<file path="config.mk">
export PLATFORM = asap7
export DESIGN_NAME = jt51_ch_wr_sched
export DESIGN_NICKNAME = d
export VERILOG_FILES = /design/src/rtl/jt51_pkg.sv /design/src/rtl/jt51_sched_fifo.sv /design/src/rtl/jt51_ch_wr_sched.sv
export SDC_FILE = /design/constraint.sdc
export NUM_CORES = 1
export LEC_CHECK = 0
export BUFFER_PORTS_ARGS = -buffer_cell BUFx2_ASAP7_75t_R
export CAP_MARGIN = 20
export CORE_UTILIZATION = 45
export CORNER = BC
export DETAILED_ROUTE_END_ITERATION = 6
export PLACE_DENSITY = 0.7
export SLEW_MARGIN = 20
export SYNTH_ARGS = -nofsm -noshare
export SYNTH_HDL_FRONTEND = slang
export SYNTH_SLANG_ARGS = --single-unit
export TNS_END_PERCENT = 50
</file>
<file path="constraint.sdc">
# times in ps, capacitances in fF
create_clock -name clk -period 300 [get_ports clk]
set_input_delay 60 -clock clk [delete_from_list [all_inputs] [get_ports clk]]
set_output_delay 60 -clock clk [all_outputs]
set_load 5 [all_outputs]
</file>
<file path="src/rtl/jt51_pkg.sv">
//------------------------------------------------------------------------------
// jt51_pkg : shared register map constants and channel strobe layout
// Revision : 1.0
//------------------------------------------------------------------------------
`default_nettype none

package jt51_pkg;

   // Channel register groups: each group covers 8 consecutive addresses
   localparam logic [7:0] c_addr_rl  = 8'h20;
   localparam logic [7:0] c_addr_kc  = 8'h28;
   localparam logic [7:0] c_addr_kf  = 8'h30;
   localparam logic [7:0] c_addr_ams = 8'h38;

   localparam int c_stb_w   = 7;
   localparam int c_stb_rl  = 0;
   localparam int c_stb_fb  = 1;
   localparam int c_stb_con = 2;
   localparam int c_stb_kc  = 3;
   localparam int c_stb_kf  = 4;
   localparam int c_stb_ams = 5;
   localparam int c_stb_pms = 6;

   typedef logic [c_stb_w-1:0] stb_t;

   typedef struct packed {
      logic [4:0] addr;
      logic [7:0] data;
   } entry_t;

   // Maps the low address bits of a 0x20-0x3F write to the field strobes it updates
   function automatic stb_t decode_fields(input logic [4:0] a);
      logic [7:0] v;
      stb_t       s;
      v = {c_addr_rl[7:5], a};
      s = '0;
      if (v >= c_addr_ams) begin
         s[c_stb_ams] = 1'b1;
         s[c_stb_pms] = 1'b1;
      end else if (v >= c_addr_kf) begin
         s[c_stb_kf] = 1'b1;
      end else if (v >= c_addr_kc) begin
         s[c_stb_kc] = 1'b1;
      end else begin
         s[c_stb_rl]  = 1'b1;
         s[c_stb_fb]  = 1'b1;
         s[c_stb_con] = 1'b1;
      end
      return s;
   endfunction

endpackage

`default_nettype wire

</file>
<file path="src/rtl/jt51_sched_fifo.sv">
//------------------------------------------------------------------------------
// jt51_sched_fifo : pending-write queue with head and second-entry lookahead
// Revision : 1.0
//------------------------------------------------------------------------------
`default_nettype none

module jt51_sched_fifo
   import jt51_pkg::*;
#(
   parameter int DEPTH = 4
) (
   input  logic                     clk,
   input  logic                     rst,
   input  logic                     i_push,
   input  logic                     i_pop,
   input  entry_t                   i_data,
   output entry_t                   o_head,
   output entry_t                   o_next,
   output logic                     o_full,
   output logic                     o_empty,
   output logic [$clog2(DEPTH):0]   o_count
);

   localparam int AW = $clog2(DEPTH);
   localparam logic [AW:0] c_full_cnt = DEPTH[AW:0];

   entry_t        r_mem [DEPTH];
   logic [AW-1:0] r_wr;
   logic [AW-1:0] r_rd;
   logic [AW:0]   r_count;
   logic          w_do_push;
   logic          w_do_pop;

   assign o_full    = (r_count == c_full_cnt);
   assign o_empty   = (r_count == '0);
   assign o_count   = r_count;
   assign o_head    = r_mem[r_rd];
   assign o_next    = r_mem[AW'(r_rd + 1'b1)];
   assign w_do_pop  = i_pop && !o_empty;
   // A pop on the same edge frees the slot the push needs, even when full
   assign w_do_push = i_push && (!o_full || w_do_pop);

   always_ff @(posedge clk) begin
      if (w_do_push) r_mem[r_wr] <= i_data;
   end

   always_ff @(posedge clk or posedge rst) begin
      if (rst) begin
         r_wr    <= '0;
         r_rd    <= '0;
         r_count <= '0;
      end else begin
         if (w_do_push) r_wr <= AW'(r_wr + 1'b1);
         if (w_do_pop)  r_rd <= AW'(r_rd + 1'b1);
         case ({w_do_push, w_do_pop})
            2'b10:   r_count <= r_count + 1'b1;
            2'b01:   r_count <= r_count - 1'b1;
            default: r_count <= r_count;
         endcase
      end
   end

endmodule

`default_nettype wire

</file>
<file path="src/rtl/jt51_ch_wr_sched.sv">
//------------------------------------------------------------------------------
// jt51_ch_wr_sched : queues CPU channel-register writes and issues each one
//                    while the channel shift register sits on its target slot
// Revision : 1.0
//------------------------------------------------------------------------------
`default_nettype none

module jt51_ch_wr_sched
   import jt51_pkg::*;
#(
   parameter int DEPTH = 4
) (
   input  logic       clk,
   input  logic       rst,
   input  logic       cen,
   input  logic       wr,
   input  logic       a0,
   input  logic [7:0] cpu_din,
   output logic [7:0] din,
   output logic       up_rl_ch,
   output logic       up_fb_ch,
   output logic       up_con_ch,
   output logic       up_kc_ch,
   output logic       up_kf_ch,
   output logic       up_ams_ch,
   output logic       up_pms_ch,
   output logic [2:0] slot,
   output logic       busy,
   output logic       overflow
);

   localparam int CW = $clog2(DEPTH) + 1;

   logic [7:0]    r_addr;
   logic [2:0]    r_slot;
   stb_t          r_stb;
   logic [7:0]    r_din;
   logic          r_ovf;

   entry_t        w_head;
   entry_t        w_next;
   entry_t        w_cand;
   entry_t        w_push_data;
   logic          w_full;
   logic          w_empty;
   logic [CW-1:0] w_count;
   logic          w_push;
   logic          w_pop;
   logic          w_stb_active;
   logic          w_cand_vld;
   logic          w_issue;
   logic [2:0]    w_next_slot;

   assign w_stb_active = |r_stb;
   assign w_next_slot  = r_slot + 3'd1;
   assign w_push       = wr && a0 && (r_addr[7:5] == c_addr_rl[7:5]);
   assign w_push_data  = {r_addr[4:0], cpu_din};
   assign w_pop        = cen && w_stb_active;

   // While the head is strobing it pops on this edge, so the entry behind it
   // is the one that may issue next (back-to-back to consecutive channels).
   assign w_cand     = w_stb_active ? w_next : w_head;
   assign w_cand_vld = w_stb_active ? (w_count > CW'(1)) : !w_empty;
   assign w_issue    = w_cand_vld && (w_cand.addr[2:0] == w_next_slot);

   jt51_sched_fifo #(
      .DEPTH   (DEPTH)
   ) u_fifo (
      .clk     (clk),
      .rst     (rst),
      .i_push  (w_push),
      .i_pop   (w_pop),
      .i_data  (w_push_data),
      .o_head  (w_head),
      .o_next  (w_next),
      .o_full  (w_full),
      .o_empty (w_empty),
      .o_count (w_count)
   );

   always_ff @(posedge clk or posedge rst) begin
      if (rst) begin
         r_addr <= 8'h00;
         r_slot <= 3'd0;
         r_stb  <= '0;
         r_din  <= 8'h00;
         r_ovf  <= 1'b0;
      end else begin
         if (wr && !a0) r_addr <= cpu_din;
         if (w_push && w_full && !w_pop) r_ovf <= 1'b1;
         if (cen) begin
            r_slot <= w_next_slot;
            if (w_issue) begin
               r_stb <= decode_fields(w_cand.addr);
               r_din <= w_cand.data;
            end else begin
               r_stb <= '0;
            end
         end
      end
   end

   assign din       = r_din;
   assign slot      = r_slot;
   assign overflow  = r_ovf;
   assign busy      = (w_count != '0) || w_stb_active;
   assign up_rl_ch  = r_stb[c_stb_rl];
   assign up_fb_ch  = r_stb[c_stb_fb];
   assign up_con_ch = r_stb[c_stb_con];
   assign up_kc_ch  = r_stb[c_stb_kc];
   assign up_kf_ch  = r_stb[c_stb_kf];
   assign up_ams_ch = r_stb[c_stb_ams];
   assign up_pms_ch = r_stb[c_stb_pms];

endmodule

`default_nettype wire

</file>
## Yosys cells after proc, flatten, opt, wreduce, memory -nomap -nowiden

Memory sizes are Yosys's and may differ from the RTL's.
Cells that the tools add are included.
W data, S select, Z words.

- Flip-flop bits (word level): 34
- Bits in latches: 0
- RAM bits: 52
- Bits in read-only memories: 0
- Output and inout port bits: 20
- Logic and storage cells: 55
- Memories: 1

- $add $sub $neg: 5
- Multipliers: 0
- Div/mod/pow operators: 0
- $lt $le $gt $ge: 4
- Equality and inequality tests: 5
- Shifts and indexed selects: 0
- Multiplexer cells: 12
- Bitwise gates (word level): 0
- Reductions and logical operators: 20

Memory list:

| memory | words | bits a word | read ports | clocked after Yosys merged registers in | wr ports | RTL line | text |
|---|---|---|---|---|---|---|---|
| u_fifo.r_mem | 4 | 13 | 2 | 0 | 1 | jt51_sched_fifo.sv:27 | `entry_t r_mem [DEPTH];` |

Operators by type and width:

| operator | count |
|---|---|
| $ge A6 B6 Y1 const B | 3 |
| $mux W13 | 1 |
| $logic_and A1 B1 Y1 | 9 |
| $mux W7 | 1 |
| $reduce_or A7 Y1 | 1 |
| $add A3 B1 Y3 const B | 2 |
| $pmux W3 S2 | 1 |
| $mux W1 | 5 |
| $mux W5 | 1 |
| $add A2 B1 Y2 const B | 2 |
| $logic_not A1 Y1 | 4 |
| $mux W4 | 1 |
| $eq A3 B1 Y1 const B | 1 |
| $eq A3 B3 Y1 | 1 |
| $eq A3 B3 Y1 const B | 1 |
| $gt A3 B1 Y1 const B | 1 |
| $logic_not A3 Y1 | 1 |
| $mux W3 | 1 |
| $reduce_bool A3 Y1 | 1 |
| $sub A3 B1 Y3 const B | 1 |
| $eq A2 B1 Y1 const B | 1 |
| $eq A2 B2 Y1 const B | 1 |
| $logic_or A1 B1 Y1 | 2 |
| $mux W2 | 1 |
| 2 further kinds | 2 |

## Depth between registers and ports, before layout

Gate-level depths: netlist of the first run.
An unclocked memory read counts as a cell.

- Depth after elaboration: 8
- Depth in mapped cells: 10
- Gate-level depth less buffers: 7

## Cells and area by module

From an unflattened synthesis of the first run, not the netlist that was laid out.

- Cells, all modules: 581
- Area, all modules: 70.800 sq um

By module, submodules not included:

| module | times used | cells an instance | area each (sq um) |
|---|---|---|---|
| jt51_sched_fifo | 1 | 425 | 49.747 |
| jt51_ch_wr_sched | 1 | 156 | 21.054 |

## Worst setup path after synthesis of the first run

OpenSTA, ideal clock, no wires.

- Path kind: input -> register
- Start: input port wr
- End: memory u_fifo.r_mem[2][6] in the netlist's numbering
- Setup time: 15.1 ps
- Data arrival time: 222.9 ps
- Path slack: 62.1 ps
- Cell stages on the path: 9
- Buffers on the path: 3
- Cell sequence: BUFx2 > AND4x1 > NAND2x1 > OR2x2 > OR3x1 > BUFx3 > BUFx4f > NAND2x1 > OA21x2

- Cells in the longest elaborated chain, start to end: 5

RTL lines:

| item | RTL line | text |
|---|---|---|
| start: declaration | jt51_ch_wr_sched.sv:16 | `input logic wr,` |
| $logic_and A1 B1 Y1 (2 in series) | jt51_ch_wr_sched.sv:56 | `assign w_push = wr && a0 && (r_addr[7:5] == c_addr_rl[7:5]);` |
| $logic_and A1 B1 Y1 | jt51_sched_fifo.sv:41 | `assign w_do_push = i_push && (!o_full \|\| w_do_pop);` |
| $mux W1 | jt51_sched_fifo.sv:44 | `if (w_do_push) r_mem[r_wr] <= i_data;` |
| $mux W1 (implied by the code) | jt51_sched_fifo.sv:44 |  |
| end: declaration | jt51_sched_fifo.sv:27 |  |

Every way passes these cells.

## Final worst setup path of the first run

- Start: register r_stb[5]
- End: register r_din[6], in the netlist din[6]

- Cells in the longest elaborated chain, start to end: 5
- Elaborated cells on any way between the ends: 6

RTL lines:

| item | RTL line | text |
|---|---|---|
| start: declaration | jt51_ch_wr_sched.sv:36 | `stb_t r_stb;` |
| start signal: assignment | jt51_ch_wr_sched.sv:94 | `r_stb <= decode_fields(w_cand.addr);` |
| $reduce_or A7 Y1 (*) | jt51_ch_wr_sched.sv:54 | `assign w_stb_active = \|r_stb;` |
| $mux W13 | jt51_ch_wr_sched.sv:62 | `assign w_cand = w_stb_active ? w_next : w_head;` |
| $eq A3 B3 Y1 | jt51_ch_wr_sched.sv:64 | `assign w_issue = w_cand_vld && (w_cand.addr[2:0] == w_next_slot);` |
| $logic_and A1 B1 Y1 | jt51_ch_wr_sched.sv:64 |  |
| $reduce_and A2 Y1 (no source line) | n/a |  |
| end signal: assignment | jt51_ch_wr_sched.sv:95 | `r_din <= w_cand.data;` |
| end: declaration | jt51_ch_wr_sched.sv:37 | `logic [7:0] r_din;` |

Every way passes the cells marked *; elsewhere a longest branch is shown, timed or not.
A chain may end at the register's enable or synchronous reset.

==> flow_summary_export.csv, run 1 <==
group,metric,value,unit
global_route,grt_max_degree,70,
finish,layout-drive-gt1-share,0.357,
power,intPower,1.54,mW
yosys,syn_area,65.8,um2
sta,period_share,0.858,
drt,ant_nets,0,
finish,n_fill_cell,763,
power,p_leak,43.2,nW
floorplan,core-area,143,um2
finish,antenna_cells,0,
power,pwr-share-comb,0.566,
critical_path,path_class,"reg -> reg",
critical_path,worst_setup_path_end_kind,"flip-flop",
place,portBuffers,32,
finish,fin_util,0.505,
floorplan,start_util,0.460,
finish,num-nets-final,577,
global_route,grt_overflow,0,
floorplan,die_w,14.1,um
outcome,status,"completed",
sta,worstMarginPinSlew,104,ps
power,power_frac_clock,0.135,
sta,finalSetupViolCount,0,
critical_path,critPathSlowestCell,"OR4x2",
sta,fin_crit,257,ps
clock_tree,cts_tree,"done",
sta,fmax,3890,MHz
sta,drv_slew,0,
clock_tree,clk_pin_slew,19,ps
finish,layout_commonest_cell,"NAND2x1",
clock_tree,cts_root_buf,"BUFx4",
place,hpwl,885,um
power,p_switching,0.959,mW
min_path,hp-class,"in -> async",
yosys,ys_warn_count,1,
power,swShare,0.384,
critical_path,startpoint_type,"flip-flop",
floorplan,die_h,14.1,um
critical_path,required,335,ps
power,seqPwrFrac,0.299,
finish,syn_to_final_growth,9.96,%
clock_tree,cts_max_path_buffers,2,
yosys,synth.distinct_cells,29,
critical_path,critPathArrivalTime,292,ps
floorplan,boundaryPins,33,
clock_tree,hold_buffers,0,
floorplan,rows,44,
finish,final_cell_mix,"NAND2x1 (73), INVx1 (57), OA21x2 (53), DFFHQNx1 (52), AO21x1 (50)",
clock_tree,clk_latency,48,ps
place,gp_congestion,0.551,
global_route,grt_pass1_vias,3959,
sta,postLayoutSetupSlackWorst,42.6,ps
sta,rsz0062_at_grt,"false",
critical_path,critPathMaxFanout,20,
critical_path,path_buf_inv,1,
sta,hold_violations,0,
finish,multi_input_area,32.7,um2
job,maxCapViolCount,0,
finish,final_area,72.3,um2
clock_tree,clock_sinks,83,
clock_tree,cts-buffers-inserted,9,
global_route,grt_pass1_wl,1950,um
clock_tree,htree_levels,3,
finish,seqCellArea,26.9,um2
drt,num_vias,4358,
drt,viasPerCell,6.63,
critical_path,crit_chain,"INVx2 -> OR4x2 -> OA211x2 -> OR4x1 -> AND5x2 -> NOR2x1 -> AO21x2",
critical_path,critical_path.top_delay_family,"simple AND/OR/NAND/NOR gates",
clock_tree,postCtsSetupRepairBufs,0,
sta,max-slew-margin-rel,0.675,
sta,fin_worst_skew,3.03,ps
drt,drt-pass1-iter-count,3,
drt,drt_iter0_drc,79,
clock_tree,cts-resized-gates,0,
sta,final.setup.tns,0,ps
floorplan,dieArea,198,um2
power,power_density,34500,nW/um2
yosys,yosysSeqAreaShare,0.409,
power,peakVddDrop,8.64,mV
yosys,synth_seq_cells,83,
global_route,grt_use_total,0.0772,
drt,drt-total-wl,1200,um
place,place_ws,47.3,ps
drt,wl_per_cell,1.83,um
critical_path,worst_path_largest_cell_delay,50,ps
drt,route.detailed.drc,0,
yosys,syn_avg_cell_area,0.128,um2
yosys,netlist_instances,515,
place,placed_area,70.0,um2
-- power groups by stage --
stage | Combinational (mW) | Sequential [mW] | Clock, mW
2_1_floorplan | 1.32 | 0.739 | 0
3_3_place_gp | 1.40 | 0.761 | 0
3_5_place_dp | 1.41 | 0.764 | 0
4_1_cts | 1.42 | 0.748 | 0.339
5_1_grt | 1.48 | 0.756 | 0.349
6_report | 1.41 | 0.748 | 0.337
-- worst paths after layout --
check                                            to           startpoint  depth (start not counted)  slack [ps]
worst max-delay path                         din[6]             r_stb[5]                          7          43
worst min-delay path                         din[6]                  rst                          2          28
worst max register to register               din[6]             r_stb[5]                          7          43
worst min register to register  u_fifo.r_mem[1][12]  u_fifo.r_mem[1][12]                          2          46
max in group asynchronous                 r_addr[6]                  rst                          3         211
min in group clk                          r_addr[0]           cpu_din[0]                          2          31
-- per-layer routing --
layer  share of wire  track usage  vias up  routed length [um]
M4             0.083       0.0200       20                 100
M6                 0            0        0                   0
M5             0.017       0.0220        0                  21
M1                 -            -     1786                   -
M3              0.47        0.148      188                 563
M7                 0            0        -                   0
M2              0.43        0.188     2364                 518
-- cell usage after synthesis --
cell	instances	area (um2)
OR4x1	3	0.306
AO21x1	50	4.37
XOR2x2	1	0.160
BUFx6f	4	0.583
NOR3x1	2	0.321
NAND2x1	73	6.39
NOR2x1	25	2.19
OAI21x1	4	0.467
AOI211x1	2	0.350
OR4x2	1	0.117
OR2x2	8	0.700
AND4x1	13	1.33
AO32x1	4	0.467
AO21x2	8	0.816
BUFx2	24	1.75
XNOR2x2	8	1.28
INVx1	57	2.49
BUFx4f	3	0.350
OR3x1	16	1.40
OA21x2	53	5.41
DFFASRHQNx1	31	11.8
BUFx3	7	0.612
DFFHQNx1	52	15.2
AND3x1	3	0.262
TIEHIx1	1	0.0437
AND2x2	13	1.14
OA211x2	42	4.90
AND5x2	1	0.292
INVx2	6	0.350
-- registers in the layout (all words and copies together) (netlist names) --
register	count
din	8
u_fifo.r_rd	2
overflow	1
u_fifo.r_mem	52
u_fifo.o_count	3
r_addr	8
u_fifo.r_wr	2
r_stb	4
slot	3
-- worst register-to-register path, delay by kind of cell (launching register included) --
family	cells	stage delay (ps)
AO/OA/AOI/OAI	2	55
buffers and inverters	1	10
AND/OR/NAND/NOR	4	133
flip-flops	1	47
-- logic make-up after synthesis --
logic type             count (synthesis)  synth area share
AO/OA/AOI/OAI                        163             0.255
XOR/XNOR                               9            0.0220
buffers and inverters                101            0.0933
flip-flops                            83             0.409
other                                  1          0.000665
AND/OR/NAND/NOR                      158             0.220
-- area by class of cell --
type                    instances  area share
multi-input cells             330       0.452
flip-flops and latches         83       0.372
repair buffers                 46      0.0508
inverters                      63      0.0393
well taps                      88      0.0355
clock buffers                  15      0.0307
tie cells                      31      0.0188
clock inverters                 1     0.00101
-- per-stage QoR --
step           hold slack [ps]  total power, mW  cells
5_1_grt                   26.6             2.58    657
3_5_place_dp              45.2             2.18    641
6_report                  27.6             2.50    657
3_3_place_gp              45.1             2.16    641
2_1_floorplan             44.1             2.06    545
4_1_cts                   27.9             2.50    657
Power figures use the tool's default switching activity.
==> run 2, diff against run 1 <==
--- a/config.mk
+++ b/config.mk
@@ -7,6 +7,7 @@
 export LEC_CHECK = 0
 export BUFFER_PORTS_ARGS = -buffer_cell BUFx2_ASAP7_75t_R
 export CAP_MARGIN = 20
+export CORE_ASPECT_RATIO = 1.1
 export CORE_UTILIZATION = 45
 export CORNER = BC
 export DETAILED_ROUTE_END_ITERATION = 6
==> flow_summary_export.csv, run 2 (synthesis gave the netlist of run 1 again) <==
group,metric,value,unit
critical_path,startpoint_type,"flip-flop",
clock_tree,clk_latency,48,ps
drt,viasPerCell,6.67,
place,hpwl,867,um
drt,wl_m4,100,um
sta,drv_slew,0,
power,power_density,33900,nW/um2
outcome,status,"completed",
global_route,grt_use_total,0.0767,
clock_tree,cts_max_path_buffers,2,
floorplan,start_util,0.462,
drt,wl_m2,505,um
finish,n_fill_cell,734,
sta,rsz0062_at_grt,"false",
finish,antenna_cells,0,
drt,wl_per_cell,1.80,um
floorplan,core-area,142,um2
sta,whs,29.3,ps
min_path,holdCritStartpoint,"cpu_din[7]",
finish,syn_to_final_growth,9.58,%
clock_tree,hold_buffers,0,
sta,hold_violations,0,
sta,final.setup.tns,0,ps
critical_path,path_class,"reg -> reg",
clock_tree,cts-resized-gates,0,
drt,num_vias,4391,
finish,num-nets-final,574,
power,peakVddDrop,6.64,mV
critical_path,worst_setup_path_end_kind,"flip-flop",
drt,drt_iter0_drc,89,
power,p_total,2.44,mW
drt,m3RoutedLength,549,um
place,gp_congestion,0.546,
min_path,hold_depth,2,
floorplan,die_h,14.7,um
floorplan,die_w,13.5,um
place,portBuffers,32,
floorplan,dieArea,199,um2
critical_path,critPathSlowestCell,"OR4x2",
global_route,grt_pass1_wl,1920,um
finish,layout-drive-gt1-share,0.353,
clock_tree,clock_sinks,83,
power,p_leak,42.4,nW
floorplan,boundaryPins,33,
sta,fin_worst_skew,3.26,ps
sta,fmax,3910,MHz
global_route,grt_overflow,0,
clock_tree,cts-buffers-inserted,9,
critical_path,crit_chain,"INVx2 -> OR4x2 -> OA211x2 -> OR4x1 -> AND5x2 -> NOR2x1 -> AO21x2",
sta,period_share,0.853,
sta,max-slew-margin-rel,0.654,
finish,largest-register,"u_fifo.r_mem",
sta,finalSetupViolCount,0,
clock_tree,htree_levels,3,
drt,route.detailed.drc,0,
clock_tree,cts_root_buf,"BUFx4",
global_route,grt_pass1_vias,4026,
floorplan,rows,46,
finish,layout_commonest_cell,"NAND2x1",
min_path,worstHoldEndpoint,"r_addr[7]",
clock_tree,cts_tree,"done",
drt,drt-pass1-iter-count,3,
critical_path,critPathArrivalTime,291,ps
global_route,grt_max_degree,54,
drt,drt-total-wl,1180,um
sta,fin_crit,256,ps
finish,largest_reg_flops,52,
critical_path,r2r_cells,7,
clock_tree,clk_pin_slew,19,ps
critical_path,required,336,ps
critical_path,r2r_start,"r_stb[5]",
sta,worstMarginPinSlew,111,ps
finish,final_cell_mix,"NAND2x1 (73), INVx1 (57), OA21x2 (53), DFFHQNx1 (52), AO21x1 (50)",
min_path,hp-class,"in -> reg",
job,maxCapViolCount,0,
critical_path,r2r_end,"din[5]",
critical_path,critPathMaxFanout,20,
critical_path,rrSetupSlack,44,ps
drt,ant_nets,0,
clock_tree,postCtsSetupRepairBufs,0,
critical_path,worst_path_largest_cell_delay,51,ps
==> run 2: cell types whose count changed in the layout (fill, tap and decap cells not counted), sizes merged <==
cell	delta
BUF	-6
CKINVDC	+1
INV	+2
==> run 2: report_power, final <==
part / switching (mW) / total, mW / internal [mW]
Sequential: 0.116 / 0.745 / 0.629
Clock: 0.152 / 0.299 / 0.147
Combinational: 0.689 / 1.40 / 0.711
==> run 2: layout make-up <==
type	count	area [um2]	area share
Tap cell	92	2.68	0.0372
Inverter	63	2.84	0.0395
Clock buffer	12	1.65	0.0229
Multi-Input combinational cell	330	32.7	0.453
Tie cell	31	1.36	0.0188
Timing Repair Buffer	43	3.41	0.0473
Clock inverter	4	0.539	0.00749
Sequential cell	83	26.9	0.374
==> run 2: stage by stage <==
| stage | cell area (um2) | utilization | cells | setup WS [ps] |
|---|---|---|---|---|
| floorplan | 67.1 | - | 545 | 62.1 |
| global placement | 69.9 | 0.491 | 642 | 44.1 |
| detailed placement | 69.9 | 0.491 | 642 | 40.8 |
| CTS | 72.1 | 0.507 | 658 | 45.3 |
| global route | 72.1 | 0.507 | 658 | 35.8 |
| finish | 72.1 | 0.507 | 658 | 44.1 |
==> run 2: per-layer routing <==
metal	track usage	share of wire
M3	0.145	0.46
M4	0.0185	0.085
M2	0.184	0.43
M7	0	0
M5	0.0282	0.023
M6	0	0
==> run 2: worst max-delay path by stage <==
stage	start	end	cells past startpoint	slack (ps)
finish	r_stb[5]	din[5]	7	44
global route	r_stb[5]	din[5]	7	36
CTS	r_stb[5]	din[4]	7	45
detailed placement	cen	u_fifo.r_mem[3][4]	8	41
global placement	cen	u_fifo.r_mem[3][4]	8	44
floorplan	wr	u_fifo.r_mem[2][6]	9	62
==> run 2: worst max-delay path: cells and delay by family (launching register included) <==
kind	cells	cell delay (ps)
buf+inv	1	10
simple gates	4	125
flops	1	47
compound gates	2	53
==> run 3, diff against run 2 <==
--- a/config.mk
+++ b/config.mk
@@ -5,6 +5,7 @@
 export SDC_FILE = /design/constraint.sdc
 export NUM_CORES = 1
 export LEC_CHECK = 0
+export ABC_AREA = 1
 export BUFFER_PORTS_ARGS = -buffer_cell BUFx2_ASAP7_75t_R
 export CAP_MARGIN = 20
 export CORE_ASPECT_RATIO = 1.1
==> flow_summary_export.csv, run 3 <==
group,metric,value,unit
floorplan,core-area,160,um2
drt,drt-total-wl,1300,um
sta,period_share,0.892,
finish,final_cell_mix,"NAND2x1 (102), INVx1 (76), OAI21x1 (68), DFFHQNx1 (52), AO21x1 (46)",
power,p_total,2.58,mW
finish,largest_reg_flops,52,
yosys,syn_area,73.1,um2
place,gp_congestion,0.552,
drt,drt_iter0_drc,112,
power,seqPwrFrac,0.277,
job,maxCapViolCount,0,
drt,wl_per_cell,1.79,um
critical_path,r2r_end,"r_stb[5]",
finish,largest-register,"u_fifo.r_mem",
floorplan,die_h,15.4,um
finish,seqCellArea,26.9,um2
global_route,grt_max_degree,38,
critical_path,r2r_cells,9,
drt,wl_m2,535,um
yosys,yosysSeqAreaShare,0.368,
sta,max-slew-margin-rel,0.639,
drt,m3RoutedLength,637,um
clock_tree,clk_latency,49,ps
sta,hold_violations,0,
finish,fin_util,0.496,
floorplan,dieArea,218,um2
yosys,yosys.area.top_type,"DFFHQNx1",
min_path,holdCritStartpoint,"cpu_din[4]",
yosys,async_flop_share,0.373,
sta,worstMarginPinSlew,116,ps
global_route,grt_use_total,0.0775,
yosys,yosys-top-cells-count,"NAND2x1 (102), INVx1 (76), OAI21x1 (68), DFFHQNx1 (52), AO21x1 (46)",
drt,wl_m4,97,um
yosys,yosysMostFrequentCell,"NAND2x1",
min_path,hold_depth,3,
critical_path,critPathMaxFanout,15,
power,power_density,32500,nW/um2
yosys,syn_avg_cell_area,0.128,um2
drt,ant_nets,0,
clock_tree,cts-buffers-inserted,9,
min_path,worstHoldEndpoint,"u_fifo.r_mem[1][4]",
finish,syn_to_final_growth,8.57,%
outcome,status,"completed",
sta,fmax,3740,MHz
sta,finalSetupViolCount,0,
floorplan,die_w,14.2,um
clock_tree,htree_levels,3,
drt,maxUsedRoutingLayer,"M5",
place,post-place-cells,709,
floorplan,start_util,0.457,
global_route,grt_pass1_vias,4337,
power,p_leak,45.8,nW
sta,whs,28.2,ps
yosys,synth.distinct_cells,32,
finish,multi_input_area,39.2,um2
yosys,netlist_instances,570,
drt,num_vias,4654,
yosys,ys_warn_count,1,
sta,rsz0062_at_grt,"false",
drt,drt-pass1-iter-count,2,
power,p_switching,1.28,mW
sta,fin_crit,267,ps
critical_path,critPathArrivalTime,207,ps
power,power_frac_clock,0.100,
power,swShare,0.495,
clock_tree,cts-resized-gates,0,
place,hpwl,976,um
min_path,hp-class,"in -> reg",
finish,antenna_cells,0,
place,portBuffers,32,
clock_tree,postCtsSetupRepairBufs,0,
drt,viasPerCell,6.42,
finish,layout_commonest_cell,"NAND2x1",
yosys,synth-main-ff-cell,"DFFHQNx1",
critical_path,worst_setup_path_end_kind,"output pin",
sta,final.setup.tns,0,ps
critical_path,r2r_start,"u_fifo.r_rd[0]",
finish,fin_cells,725,
clock_tree,cts_max_path_buffers,2,
finish,n_fill_cell,809,
yosys,synth_area_leaders,"DFFHQNx1 (21%), DFFASRHQNx1 (16%), NAND2x1 (12%)",
clock_tree,clk_pin_slew,21,ps
global_route,grt_overflow,0,
drt,route.detailed.drc,0,
finish,num-nets-final,635,
critical_path,rrSetupSlack,46,ps
sta,drv_slew,0,
power,peakVddDrop,7.05,mV
power,pwr-share-comb,0.623,
clock_tree,cts_tree,"done",
power,intPower,1.31,mW
finish,layout-drive-gt1-share,0.199,
critical_path,required,240,ps
global_route,grt_pass1_wl,2100,um
clock_tree,hold_buffers,0,
critical_path,startpoint_type,"flip-flop",
clock_tree,cts_root_buf,"BUFx4",
floorplan,rows,49,
clock_tree,clock_sinks,83,
yosys,yosys.area.top_type_share,0.207,
critical_path,path_class,"reg -> out",
sta,fin_worst_skew,3.59,ps
floorplan,boundaryPins,33,
yosys,synth_seq_cells,83,
## run 3: cell count changes after synthesis, sizes merged, moves of 10 or more
cell,previous run,this run
AOI21,0,15
NAND3,0,11
OA211,42,1
OA21,53,25
AND2,13,3
OAI21,4,68
NAND2,73,110
OR3,16,2
INV,63,81
AND4,13,0
NOR2,25,41
AO21,58,46
## run 3: layer usage
metal / track usage / vias up
M7: 0 / -
M3: 0.155 / 162
M2: 0.180 / 2560
M4: 0.0198 / 23
M6: 0 / 0
M5: 0.0238 / 0
M1: - / 1909
## run 3: logic make-up after synthesis
kind of cell	after synthesis	share of synthesized area
flip-flops	83	0.368
buffers and inverters	114	0.0947
XOR/XNOR	9	0.0197
AND/OR/NAND/NOR	186	0.248
AO/OA/AOI/OAI	177	0.269
other	1	0.000598
## run 3: area by class of cell
class                      instances  share of cell area
tie                               31              0.0171
inverter                          81              0.0459
clock buffer                      10              0.0130
timing repair buffer              44              0.0448
clock inverter                     6             0.00992
multi-input combinational        372               0.494
sequential                        83               0.339
tap                               98              0.0360
## run 3: critical path: stages, from the launching register on
cell and delay (ps):
DFFASRHQNx1 44, AND2x2 20, NAND2x2 25, INVx3 28, NAND2x1 13, BUFx2 21
## run 3: power groups by stage
stage | Clock [mW] | Sequential [mW] | Combinational [mW]
2_1_floorplan | 0 | 0.712 | 1.47
3_3_place_gp | 0 | 0.729 | 1.60
3_5_place_dp | 0 | 0.732 | 1.62
4_1_cts | 0.262 | 0.715 | 1.62
5_1_grt | 0.275 | 0.723 | 1.68
6_report | 0.259 | 0.714 | 1.61
## run 3: metrics by stage
| stage | setup WS [ps] | cell area (um2) |
|---|---|---|
| after global routing | 21.7 | 79.4 |
| after detailed placement | 45.8 | 77.6 |
| after CTS | 31.5 | 79.4 |
| final | 32.5 | 79.4 |
| after floorplan | 82.7 | 74.4 |
| after global placement | 46.9 | 77.6 |
## run 3: worst max path at each step
stage               startpoint                   to  slack, ps  depth (start not counted)
floorplan                  cen  u_fifo.r_mem[3][10]         83                         10
global placement            wr  u_fifo.r_mem[0][12]         47                          7
detailed placement          wr   u_fifo.r_mem[0][9]         46                          7
CTS                   r_stb[3]                 busy         31                          5
global route          r_stb[3]                 busy         22                          5
finish                r_stb[3]                 busy         33                          5
